## src/rtl/operand_stack_if.sv

```systemverilog
// Handshake bundle between the instruction controller/ALU (master) and the operand stack (slave).
// The hwm signal exists only when OPSTACK_HWM_EN is defined.
interface operand_stack_if #(
  parameter int unsigned WIDTH = 32,
  parameter int unsigned DEPTH = 16
);
  localparam int unsigned DW = $clog2(DEPTH + 1);

  logic             valid;
  logic             pop_en;
  logic             pop_two;
  logic             push_en;
  logic [WIDTH-1:0] push_data;
  logic             err_clr;
  logic [WIDTH-1:0] tos;
  logic [WIDTH-1:0] nos;
  logic [DW-1:0]    depth;
  logic             empty;
  logic             full;
  logic             overflow;
  logic             underflow;
`ifdef OPSTACK_HWM_EN
  logic [DW-1:0]    hwm;
`endif

  modport master (
    output valid, pop_en, pop_two, push_en, push_data, err_clr,
    input  tos, nos, depth, empty, full, overflow, underflow
`ifdef OPSTACK_HWM_EN
    , input hwm
`endif
  );

  modport slave (
    input  valid, pop_en, pop_two, push_en, push_data, err_clr,
    output tos, nos, depth, empty, full, overflow, underflow
`ifdef OPSTACK_HWM_EN
    , output hwm
`endif
  );
endinterface

```

## src/rtl/operand_stack.sv

```systemverilog
// Operand stack for the stack-machine datapath: pop-one/pop-two plus push per cycle, sticky traps.
// Optional high-water-mark tracking is enabled by defining OPSTACK_HWM_EN.
module operand_stack #(
  parameter int unsigned WIDTH = 32,
  parameter int unsigned DEPTH = 16
) (
  input logic           clk,
  input logic           reset,
  operand_stack_if.slave bus
);
  localparam int unsigned DW = $clog2(DEPTH + 1);
  localparam int unsigned SW = DW + 1;
  localparam int unsigned AW = (DEPTH > 1) ? $clog2(DEPTH) : 1;

  logic [WIDTH-1:0] mem_q [DEPTH];
  logic [DW-1:0]    sp_q, sp_d;
  logic             ovf_q, ovf_d;
  logic             unf_q, unf_d;

  logic [1:0]    np_c;
  logic          nu_c;
  logic [SW-1:0] sum_c;
  logic          unf_c, ovf_c, legal_c, we_c;
  logic [AW-1:0] wr_idx_c;

  // Legality: underflow checked first, overflow only when the pop count is satisfiable.
  always_comb begin
    np_c     = 2'd0;
    nu_c     = bus.valid & bus.push_en;
    if (bus.valid && bus.pop_en) np_c = bus.pop_two ? 2'd2 : 2'd1;
    sum_c    = SW'(sp_q) - SW'(np_c) + SW'(nu_c);
    unf_c    = SW'(np_c) > SW'(sp_q);
    ovf_c    = !unf_c && (sum_c > SW'(DEPTH));
    legal_c  = !unf_c && !ovf_c;
    we_c     = legal_c && nu_c && !reset;
    wr_idx_c = AW'(sp_q - DW'(np_c));
    sp_d     = legal_c ? DW'(sum_c) : sp_q;
    ovf_d    = ovf_c | (ovf_q & ~bus.err_clr);
    unf_d    = unf_c | (unf_q & ~bus.err_clr);
  end

  always_ff @(posedge clk or posedge reset) begin
    if (reset) begin
      sp_q  <= '0;
      ovf_q <= 1'b0;
      unf_q <= 1'b0;
    end else begin
      sp_q  <= sp_d;
      ovf_q <= ovf_d;
      unf_q <= unf_d;
    end
  end

  // Storage is not reset; popped entries stay until overwritten.
  always_ff @(posedge clk) begin
    if (we_c) mem_q[wr_idx_c] <= bus.push_data;
  end

`ifdef OPSTACK_HWM_EN
  logic [DW-1:0] hwm_q;

  always_ff @(posedge clk or posedge reset) begin
    if (reset) begin
      hwm_q <= '0;
    end else if (legal_c && (DW'(sum_c) > hwm_q)) begin
      hwm_q <= DW'(sum_c);
    end
  end

  assign bus.hwm = hwm_q;
`endif

  // Top entries are read straight from the array, masked when they do not exist.
  assign bus.tos       = (sp_q >= DW'(1)) ? mem_q[AW'(sp_q - DW'(1))] : '0;
  assign bus.nos       = (sp_q >= DW'(2)) ? mem_q[AW'(sp_q - DW'(2))] : '0;
  assign bus.depth     = sp_q;
  assign bus.empty     = (sp_q == '0);
  assign bus.full      = (sp_q == DW'(DEPTH));
  assign bus.overflow  = ovf_q;
  assign bus.underflow = unf_q;

endmodule

```

## src/flat_wrapper.sv

```systemverilog
// flat-port wrapper written by rule: the top's interface ports become plain ports
module operand_stack_flat 
#(
  parameter int unsigned WIDTH = 32,
  parameter int unsigned DEPTH = 16
)
  (clk, reset, bus_valid, bus_pop_en, bus_pop_two, bus_push_en, bus_push_data, bus_err_clr, bus_tos, bus_nos, bus_depth, bus_empty, bus_full, bus_overflow, bus_underflow);
  operand_stack_if #(.WIDTH(WIDTH), .DEPTH(DEPTH)) bus_i ();
  input logic clk;
  input logic reset;
  input wire logic [$bits(bus_i.valid)-1:0] bus_valid;
  input wire logic [$bits(bus_i.pop_en)-1:0] bus_pop_en;
  input wire logic [$bits(bus_i.pop_two)-1:0] bus_pop_two;
  input wire logic [$bits(bus_i.push_en)-1:0] bus_push_en;
  input wire logic [$bits(bus_i.push_data)-1:0] bus_push_data;
  input wire logic [$bits(bus_i.err_clr)-1:0] bus_err_clr;
  output wire logic [$bits(bus_i.tos)-1:0] bus_tos;
  output wire logic [$bits(bus_i.nos)-1:0] bus_nos;
  output wire logic [$bits(bus_i.depth)-1:0] bus_depth;
  output wire logic [$bits(bus_i.empty)-1:0] bus_empty;
  output wire logic [$bits(bus_i.full)-1:0] bus_full;
  output wire logic [$bits(bus_i.overflow)-1:0] bus_overflow;
  output wire logic [$bits(bus_i.underflow)-1:0] bus_underflow;
  assign bus_i.valid = bus_valid;
  assign bus_i.pop_en = bus_pop_en;
  assign bus_i.pop_two = bus_pop_two;
  assign bus_i.push_en = bus_push_en;
  assign bus_i.push_data = bus_push_data;
  assign bus_i.err_clr = bus_err_clr;
  assign bus_tos = bus_i.tos;
  assign bus_nos = bus_i.nos;
  assign bus_depth = bus_i.depth;
  assign bus_empty = bus_i.empty;
  assign bus_full = bus_i.full;
  assign bus_overflow = bus_i.overflow;
  assign bus_underflow = bus_i.underflow;
  operand_stack #(.WIDTH(WIDTH), .DEPTH(DEPTH)) u_core (.clk(clk), .reset(reset), .bus(bus_i));
endmodule
```

## config.mk

```make
export PLATFORM = ihp-sg13g2
export DESIGN_NAME = operand_stack_flat
export DESIGN_NICKNAME = d
export VERILOG_FILES = /design/src/rtl/operand_stack_if.sv /design/src/rtl/operand_stack.sv /design/src/flat_wrapper.sv
export SDC_FILE = /design/constraint.sdc
export NUM_CORES = 1
export LEC_CHECK = 0
export ABC_AREA = 1
export BUFFER_PORTS_ARGS = -buffer_cell sg13g2_buf_1
export CAP_MARGIN = 5
export CORE_AREA = 24 24 420 423
export DETAILED_ROUTE_END_ITERATION = 16
export DIE_AREA = 0 0 444 447
export PLACE_DENSITY = 0.57
export SLEW_MARGIN = 20
export SYNTH_ARGS = -nofsm -noshare
export SYNTH_HDL_FRONTEND = slang
export SYNTH_SLANG_ARGS = --single-unit
```

## constraint.sdc

```tcl
create_clock -name clk -period 4.59 [get_ports clk]
set_clock_uncertainty 0.1 [all_clocks]
set_input_delay 0.459 -clock clk [delete_from_list [all_inputs] [get_ports clk]]
set_output_delay 0.459 -clock clk [all_outputs]
set_load 0.05 [all_outputs]
```

==> run summary, run 1 <==
average size of a mapped cell -> 14.7 um^2
Die Height -> 447 um
post-synthesis cell count -> 3613
Routed Antenna Nets -> 0
routed length per instance -> 36.1 um
Chip Width -> 444 um
total number of H-tree levels -> 4
area growth from synthesis to final layout -> 17.8%
gpl congestion -> 0.553
detailed-route via count -> 29100
# hold bufs at CTS -> 0
number of post-CTS setup repair buffers -> 0
count of endpoints failing setup in the final report -> 0
number of vias per cell -> 6.52
overall overflow remaining after global route -> 0
CP top delay family -> buffers and inverters
cell with the biggest individual delay on the critical path -> nor2_1
Rel. slew slack -> 66.7%
period utilization -> 81.2%
number of antenna violations at the first check in global routing -> 2
max incr delay on CP -> 0.26 ns
path category of the worst min-delay check -> in2reg
worst path arrival time -> 3.17 ns
global-route wire length before repair -> 232 mm
top fanout value on the critical path -> 8
summed area of non-filler cells in the final layout -> 62500 um^2
failing checks -> max-fanout violations
DRC errors left -> 0
GR Util All Layers -> 10.3%
Metal2 Routed Length -> 74.3 mm
num ports -> 112
clk sink count -> 519
clock tree from TritonCTS -> built
cell-by-cell listing of the critical path -> nor2_1, buf_1, buf_1, buf_1, buf_1, buf_1, buf_1, buf_1, buf_1, a22oi_1, nand3_1, nand3_1, a21oi_1, buf_1
Maximum Capacitance Violations -> 0
Worst Setup Slack post-DPL -> 1.06 ns
reg2reg path depth -> 14
register bit count reported by yosys -> 519
Clock Tree Buf Depth -> 3
Cell Area, Placed -> 58100 um^2
violation count after the first detailed-route iteration -> 2025
# port buffers -> 111
clock insertion delay at the later pin of the skew report -> 0.35 ns
Detail Route Metal4 WL -> 7.45 mm
post-synthesis cell type count -> 29
final hold violation count -> 0
proportion of layout cells with a drive suffix above 1 -> 6.69%
top cell type's share of synthesized area -> 48.0%
power density over cell area -> 356 nW/um^2
largest net degree at the start of global routing -> 17
crit start category -> flip-flop
result of the run -> finished, violations left
Total Nets Final -> 4496
leading cell type in the layout, fill and taps excluded -> nand2_1
wire length on Metal3 -> 79.1 mm
leakage dissipation -> 6070 nW
Hold Path Cell Cnt -> 2
Max Clock Freq -> 268 MHz
share of synthesized area occupied by flip-flops and latches -> 48.0%
core area -> 156000 um^2
Worst path most repeated cell -> buf_1
post-CTS resize count -> 0
drt total wl -> 161 mm
total power consumption of the routed design -> 22.3 mW
ranking of synthesized cells by area -> dfrbpq_1 48%, nand2_1 14%, nand3_1 13%
effective utilization at floorplan -> 34.1%
Warnings, synthesis -> 1
VDD IR max -> 11.1 mV
data required time at the worst endpoint -> 4.03 ns
post-layout worst setup margin -> 0.862 ns
die outline area -> 198000 um^2
number of max-fanout violations in the final report -> 1
Final HPWL DP -> 123 mm
post-synth top area cell -> dfrbpq_1
critical setup path kind -> reg2out
cts bufs inserted -> 82
fillcell total -> 9931
Root Buffer -> buf_16
synthesized area -> 53000 um^2
Crit. path cell count -> 14
FP Rows -> 104
max-slew violation count -> 0
setup repair after global routing missed its margin -> false
slew at the pin closest to its max-slew limit -> 0.835 ns
clock transition at the registers of the reported paths -> 0.03 ns
leading cell types in the layout, fill and taps excluded -> 987 x nand2_1, 731 x nand3_1, 615 x buf_1, 519 x dfrbpq_1, 512 x tiehi
accumulated negative setup slack -> 0 ns
number of buffer and inverter instances along the worst setup path -> 9
final critical path time including I/O delays and setup -> 3.73 ns
Tapcell Cnt -> 0
CP endpoint kind -> primary output
number of search-and-repair iterations in the first detailed-routing pass -> 5
ant diodes -> 0
vias in the first global route -> 28400
[worst paths after layout]
path / startpoint / end / slack (ns)
hold / removal: bus_err_clr / u_core.bus.overflow / 0.18
hold reg to reg: u_core.bus.overflow / u_core.bus.overflow / 0.19
max in group asynchronous: reset / u_core.bus.depth[2] / 3.95
setup reg to reg: u_core.bus.depth[0] / u_core.mem_q[6][30] / 1.24
setup / recovery: u_core.bus.depth[0] / bus_nos[26] / 0.86
min in group asynchronous: reset / u_core.bus.overflow / 0.41
[final cells by class]
| class | count | area (um^2) | share of cell area, % |
|---|---|---|---|
| repair buffers | 674 | 5240 | 8.38 |
| multi-input cells | 2608 | 23400 | 37.4 |
| flip-flops and latches | 519 | 25400 | 40.7 |
| inverters | 60 | 336 | 0.537 |
| clock inverters | 1 | 5.44 | 0.00871 |
| clock buffers | 97 | 4400 | 7.04 |
| tie cells | 512 | 3720 | 5.95 |
[through the flow]
step	instances	hold WS [ns]	util [%]
floorplan	4124	0.175	-
global placement	4373	0.178	37.3
detailed placement	4373	0.181	37.3
CTS	4471	0.108	40.1
global route	4471	0.138	40.1
finish	4471	0.179	40.1
[where the power goes]
part | switching, mW | internal (mW)
logic | 6.37 | 2.32
registers | 0.798 | 8.15
clock network | 1.54 | 3.07
total | 8.71 | 13.5
[synthesized netlist by cell type, drive strengths merged]
| cell | instances |
|---|---|
| nor2b | 2 |
| and3 | 1 |
| a21o | 3 |
| buf | 425 |
| a221oi | 26 |
| inv | 60 |
| nand2b | 1 |
| xnor2 | 4 |
| nand2 | 1119 |
| nand3 | 731 |
| nor3 | 6 |
| tiehi | 1 |
| a22oi | 447 |
| xor2 | 2 |
| a21oi | 72 |
| nor2 | 20 |
| nand4 | 131 |
| dfrbpq | 519 |
| o21ai | 43 |
[kinds of logic (layout without fill, tap and decap cells)]
kind of cell | after synthesis | after routing | synth area share, %
AO/OA/AOI/OAI | 591 | 591 | 11.9
XOR/XNOR | 6 | 6 | 0.164
buffers and inverters | 485 | 832 | 7.99
flip-flops | 519 | 519 | 48.0
other | 1 | 512 | 0.0137
AND/OR/NAND/NOR | 2011 | 2011 | 32.0
[worst register-to-register path, delay by kind of cell (launching register included)]
| kind | cells | stage delay, ns |
|---|---|---|
| compound gates | 1 | 0.25 |
| buf+inv | 2 | 0.49 |
| flops | 1 | 0.27 |
| simple gates | 11 | 2.12 |
[per-layer routing]
| layer | GRT usage, % | part of all wire, % |
|---|---|---|
| Metal2 | 23.0 | 46 |
| Metal3 | 18.3 | 49 |
| Metal4 | 0.242 | 4.6 |
| Metal5 | 0.0547 | 0.24 |
[state kept, by name, summed over array words and instances, names as in the netlist]
register and flops:
u_core.mem_q 512, u_core.bus.overflow 1, u_core.bus.underflow 1, u_core.bus.depth 5
Power figures use the tool's default switching activity.
==> run 2, diff against run 1 <==
clock period = 3.6 ns   (was 4.59 ns; I/O delays follow)
==> run summary, run 2 (same netlist as run 1, synthesis figures left out) <==
Root Buffer -> buf_16
post-CTS resize count -> 0
leakage dissipation -> 6030 nW
Routed Antenna Nets -> 0
VDD IR max -> 14.9 mV
number of vias per cell -> 6.53
GR Util All Layers -> 10.3%
Tapcell Cnt -> 0
Final HPWL DP -> 123 mm
register bank with the most flops -> u_core.mem_q
reg2reg path depth -> 17
leading cell types in the layout, fill and taps excluded -> 987 x nand2_1, 731 x nand3_1, 585 x buf_1, 519 x dfrbpq_1, 512 x tiehi
# port buffers -> 111
global-route wire length before repair -> 232 mm
# hold bufs at CTS -> 0
clock transition at the registers of the reported paths -> 0.03 ns
Finished Layout Cells -> 4510
crit start category -> flip-flop
Cell Area, Placed -> 59200 um^2
number of max-fanout violations in the final report -> 1
summed area of non-filler cells in the final layout -> 63700 um^2
clock tree from TritonCTS -> built
number of search-and-repair iterations in the first detailed-routing pass -> 5
cts bufs inserted -> 82
clk sink count -> 519
drt total wl -> 161 mm
proportion of layout cells with a drive suffix above 1 -> 8.16%
detailed-route via count -> 29500
post-layout worst setup margin -> 0.324 ns
gpl congestion -> 0.561
core area -> 156000 um^2
max-slew violation count -> 0
Clock Tree Buf Depth -> 3
Hold Path Cell Cnt -> 2
failing checks -> max-fanout violations
number of antenna violations at the first check in global routing -> 2
leading cell type in the layout, fill and taps excluded -> nand2_1
Maximum Capacitance Violations -> 0
violation count after the first detailed-route iteration -> 1955
period utilization -> 91.0%
setup repair after global routing missed its margin -> false
ant diodes -> 0
result of the run -> finished, violations left
top fanout value on the critical path -> 8
overall overflow remaining after global route -> 0
power density over cell area -> 466 nW/um^2
largest net degree at the start of global routing -> 17
DRC errors left -> 0
fillcell total -> 9833
max reg flops -> 512
Metal2 Usage GRT -> 23.3%
Metal4 Resource Use GR -> 0.265%
global route hottest layer -> Metal2
FP Rows -> 104
placed cell count -> 4412
flop-to-flop setup slack -> 0.46 ns
path category of the worst min-delay check -> in2reg
vias in the first global route -> 28400
Die Height -> 447 um
CP endpoint kind -> primary output
area growth from synthesis to final layout -> 20.1%
slew at the pin closest to its max-slew limit -> 0.901 ns
total number of H-tree levels -> 4
final critical path time including I/O delays and setup -> 3.28 ns
clock insertion delay at the later pin of the skew report -> 0.35 ns
startpoint of the worst register-to-register path -> u_core.bus.depth[1]
num ports -> 112
final hold violation count -> 0
critical setup path kind -> reg2out
Total Nets Final -> 4535
data required time at the worst endpoint -> 3.14 ns
Max Clock Freq -> 305 MHz
worst path arrival time -> 2.82 ns
Metal3 layer usage reported by global route -> 18.1%
routed length per instance -> 35.8 um
Rel. slew slack -> 64.1%
Hold Path Origin -> bus_err_clr
effective utilization at floorplan -> 34.1%
Chip Width -> 444 um
worst hold path endpoint -> u_core.bus.underflow
number of post-CTS setup repair buffers -> 0
Worst Setup Slack post-DPL -> 0.411 ns
die outline area -> 198000 um^2
accumulated negative setup slack -> 0 ns
critical register-to-register path endpoint -> u_core.mem_q[11][25]
count of endpoints failing setup in the final report -> 0
[run 2: how the worst max path moves through the flow]
stage / startpoint / endpoint / slack [ns] / cells past startpoint
after floorplan: u_core.bus.depth[0] / bus_tos[10] / 1.50 / 11
after global placement: bus_pop_two / u_core.mem_q[11][8] / 0.50 / 17
after detailed placement: bus_valid / u_core.mem_q[11][9] / 0.41 / 16
after CTS: u_core.bus.depth[0] / bus_nos[30] / 0.31 / 12
after global routing: u_core.bus.depth[0] / bus_tos[20] / 0.08 / 12
final: u_core.bus.depth[0] / bus_nos[20] / 0.32 / 12
[run 2: cell type report]
| class | instances | area, um^2 | share of cell area [%] |
|---|---|---|---|
| Clock buffer | 97 | 4400 | 6.91 |
| Timing Repair Buffer | 713 | 6420 | 10.1 |
| Sequential cell | 519 | 25400 | 39.9 |
| Inverter | 60 | 336 | 0.527 |
| Multi-Input combinational cell | 2608 | 23400 | 36.7 |
| Tie cell | 512 | 3720 | 5.84 |
| Clock inverter | 1 | 5.44 | 0.00855 |
[run 2: through the flow]
| stage | hold slack [ns] | total power, mW | utilization, % |
|---|---|---|---|
| after global routing | 0.00571 | 30.9 | 40.9 |
| after global placement | 0.181 | 23.6 | 38.1 |
| after CTS | 0.00892 | 29.5 | 40.9 |
| after detailed placement | 0.186 | 23.7 | 38.1 |
| final | 0.0903 | 29.6 | 40.9 |
| after floorplan | 0.175 | 17.6 | - |
[run 2: critical path: stages (launching register included)]
cell	delay [ns]
dfrbpq_1	0.26
nor2_1	0.22
buf_1	0.27
buf_1	0.24
buf_1	0.19
buf_1	0.21
buf_1	0.20
buf_1	0.21
a22oi_1	0.11
nand3_1	0.07
nand3_1	0.15
a21oi_1	0.19
buf_8	0.15
[run 2: layer usage]
metal	vias to the layer above	wire length, um
Metal5	-	323
Metal3	1279	78200
Metal1	14400	-
Metal2	13800	73900
Metal4	36	8810
[run 2: where the power goes]
group	switching [mW]	internal, mW
Clock	1.96	3.91
Sequential	1.01	10.4
Combinational	8.34	4.02
==> run 3, diff against run 2 <==
CORE_AREA = 24 24 481 370   (was 24 24 420 423)
DIE_AREA = 0 0 505 394   (was 0 0 444 447)
==> run summary, run 3 (same netlist as run 1, synthesis figures left out) <==
startpoint of the worst register-to-register path -> u_core.bus.depth[1]
path category of the worst min-delay check -> in2reg
Die Height -> 394 um
reg2reg path depth -> 16
# hold bufs at CTS -> 0
total power consumption of the routed design -> 29.4 mW
final core area utilization -> 41.0%
worst path arrival time -> 2.84 ns
data required time at the worst endpoint -> 3.14 ns
# port buffers -> 111
cell with the biggest individual delay on the critical path -> buf_1
number of vias per cell -> 6.50
register bank with the most flops -> u_core.mem_q
flop-to-flop setup slack -> 0.48 ns
effective utilization at floorplan -> 34.1%
fillcell total -> 9766
result of the run -> finished, violations left
number of max-fanout violations in the final report -> 1
number of antenna violations at the first check in global routing -> 2
area growth from synthesis to final layout -> 20.2%
clock tree from TritonCTS -> built
Chip Width -> 505 um
Worst path most repeated cell -> buf_1
Maximum Capacitance Violations -> 0
number of buffer and inverter instances along the worst setup path -> 9
CP top delay family -> buffers and inverters
Worst setup startpoint -> u_core.bus.depth[1]
cell-by-cell listing of the critical path -> buf_1, nor2_1, buf_2, buf_1, buf_1, buf_1, buf_1, buf_1, buf_1, a22oi_1, nand3_1, nand3_1, a21oi_1, buf_8
Metal4 Resource Use GR -> 0.463%
Reg area -> 25400 um^2
global route hottest layer -> Metal2
total number of H-tree levels -> 4
FP Rows -> 90
critical setup path kind -> reg2out
die outline area -> 199000 um^2
num ports -> 112
DRC errors left -> 0
Routed Antenna Nets -> 0
Multi-input gate area -> 23400 um^2
critical register-to-register path endpoint -> u_core.mem_q[5][10]
power density over cell area -> 462 nW/um^2
GR Util All Layers -> 10.2%
max-slew violation count -> 0
max incr delay on CP -> 0.25 ns
leading cell types in the layout, fill and taps excluded -> 987 x nand2_1, 731 x nand3_1, 569 x buf_1, 519 x dfrbpq_1, 512 x tiehi
clock transition at the registers of the reported paths -> 0.03 ns
number of post-CTS setup repair buffers -> 0
count of endpoints failing setup in the final report -> 0
final hold violation count -> 0
final hold slack -> 0.0861 ns
Total Nets Final -> 4534
CP endpoint kind -> primary output
leading cell type in the layout, fill and taps excluded -> nand2_1
Final HPWL DP -> 122 mm
worst hold path endpoint -> u_core.bus.overflow
Metal3 layer usage reported by global route -> 18.3%
routed length per instance -> 35.3 um
final critical path time including I/O delays and setup -> 3.30 ns
Hold Path Origin -> bus_err_clr
max reg flops -> 512
accumulated negative setup slack -> 0 ns
core area -> 155000 um^2
drt total wl -> 159 mm
violation count after the first detailed-route iteration -> 1987
Rel. slew slack -> 71.9%
largest net degree at the start of global routing -> 17
failing checks -> max-fanout violations
ant diodes -> 0
cts bufs inserted -> 82
post-CTS resize count -> 0
clock insertion delay at the later pin of the skew report -> 0.34 ns
Hold Path Cell Cnt -> 2
placed cell count -> 4411
VDD IR max -> 27.8 mV
overall overflow remaining after global route -> 0
Root Buffer -> buf_16
Finished Layout Cells -> 4509
Max Clock Freq -> 303 MHz
top fanout value on the critical path -> 8
Metal2 Usage GRT -> 22.2%
Clock Tree Buf Depth -> 3
proportion of layout cells with a drive suffix above 1 -> 8.49%
gpl congestion -> 0.523
clk sink count -> 519
vias in the first global route -> 28900
Tapcell Cnt -> 0
slew at the pin closest to its max-slew limit -> 0.706 ns
period utilization -> 91.7%
setup repair after global routing missed its margin -> false
number of search-and-repair iterations in the first detailed-routing pass -> 5
detailed-route via count -> 29300
global-route wire length before repair -> 232 mm
crit start category -> flip-flop
leakage dissipation -> 6020 nW
run 3: worst max path at each step:
stage	endpoint	slack, ns	cells after the start
after CTS	bus_nos[28]	0.23	12
final	bus_nos[27]	0.30	14
after global placement	u_core.mem_q[5][25]	0.50	16
after global routing	bus_nos[27]	0.009	14
after floorplan	bus_tos[10]	1.50	11
after detailed placement	u_core.mem_q[5][25]	0.41	16
run 3: power by group:
part,internal (mW),total (mW),switching [mW]
Sequential,10.4,11.4,1.03
Clock,3.91,5.88,1.97
Combinational,4.01,12.1,8.13
run 3: through the flow:
stage | area [um^2] | setup WS, ns
after floorplan | 56700 | 1.50
final | 63700 | 0.300
after detailed placement | 59300 | 0.414
after global routing | 63700 | 0.00852
after CTS | 63700 | 0.229
after global placement | 59300 | 0.504
run 3: cell type report:
type,count,share of cell area (%)
Tie cell,512,5.83
Clock buffer,97,6.90
Sequential cell,519,39.9
Clock inverter,1,0.00854
Multi-Input combinational cell,2608,36.6
Timing Repair Buffer,712,10.2
Inverter,60,0.527
run 3: per-layer routing:
layer   wire [um]  up-vias
Metal1          -    14300
Metal2      71900    13800
Metal3      79200     1096
Metal4       7960       32
Metal5        301        -
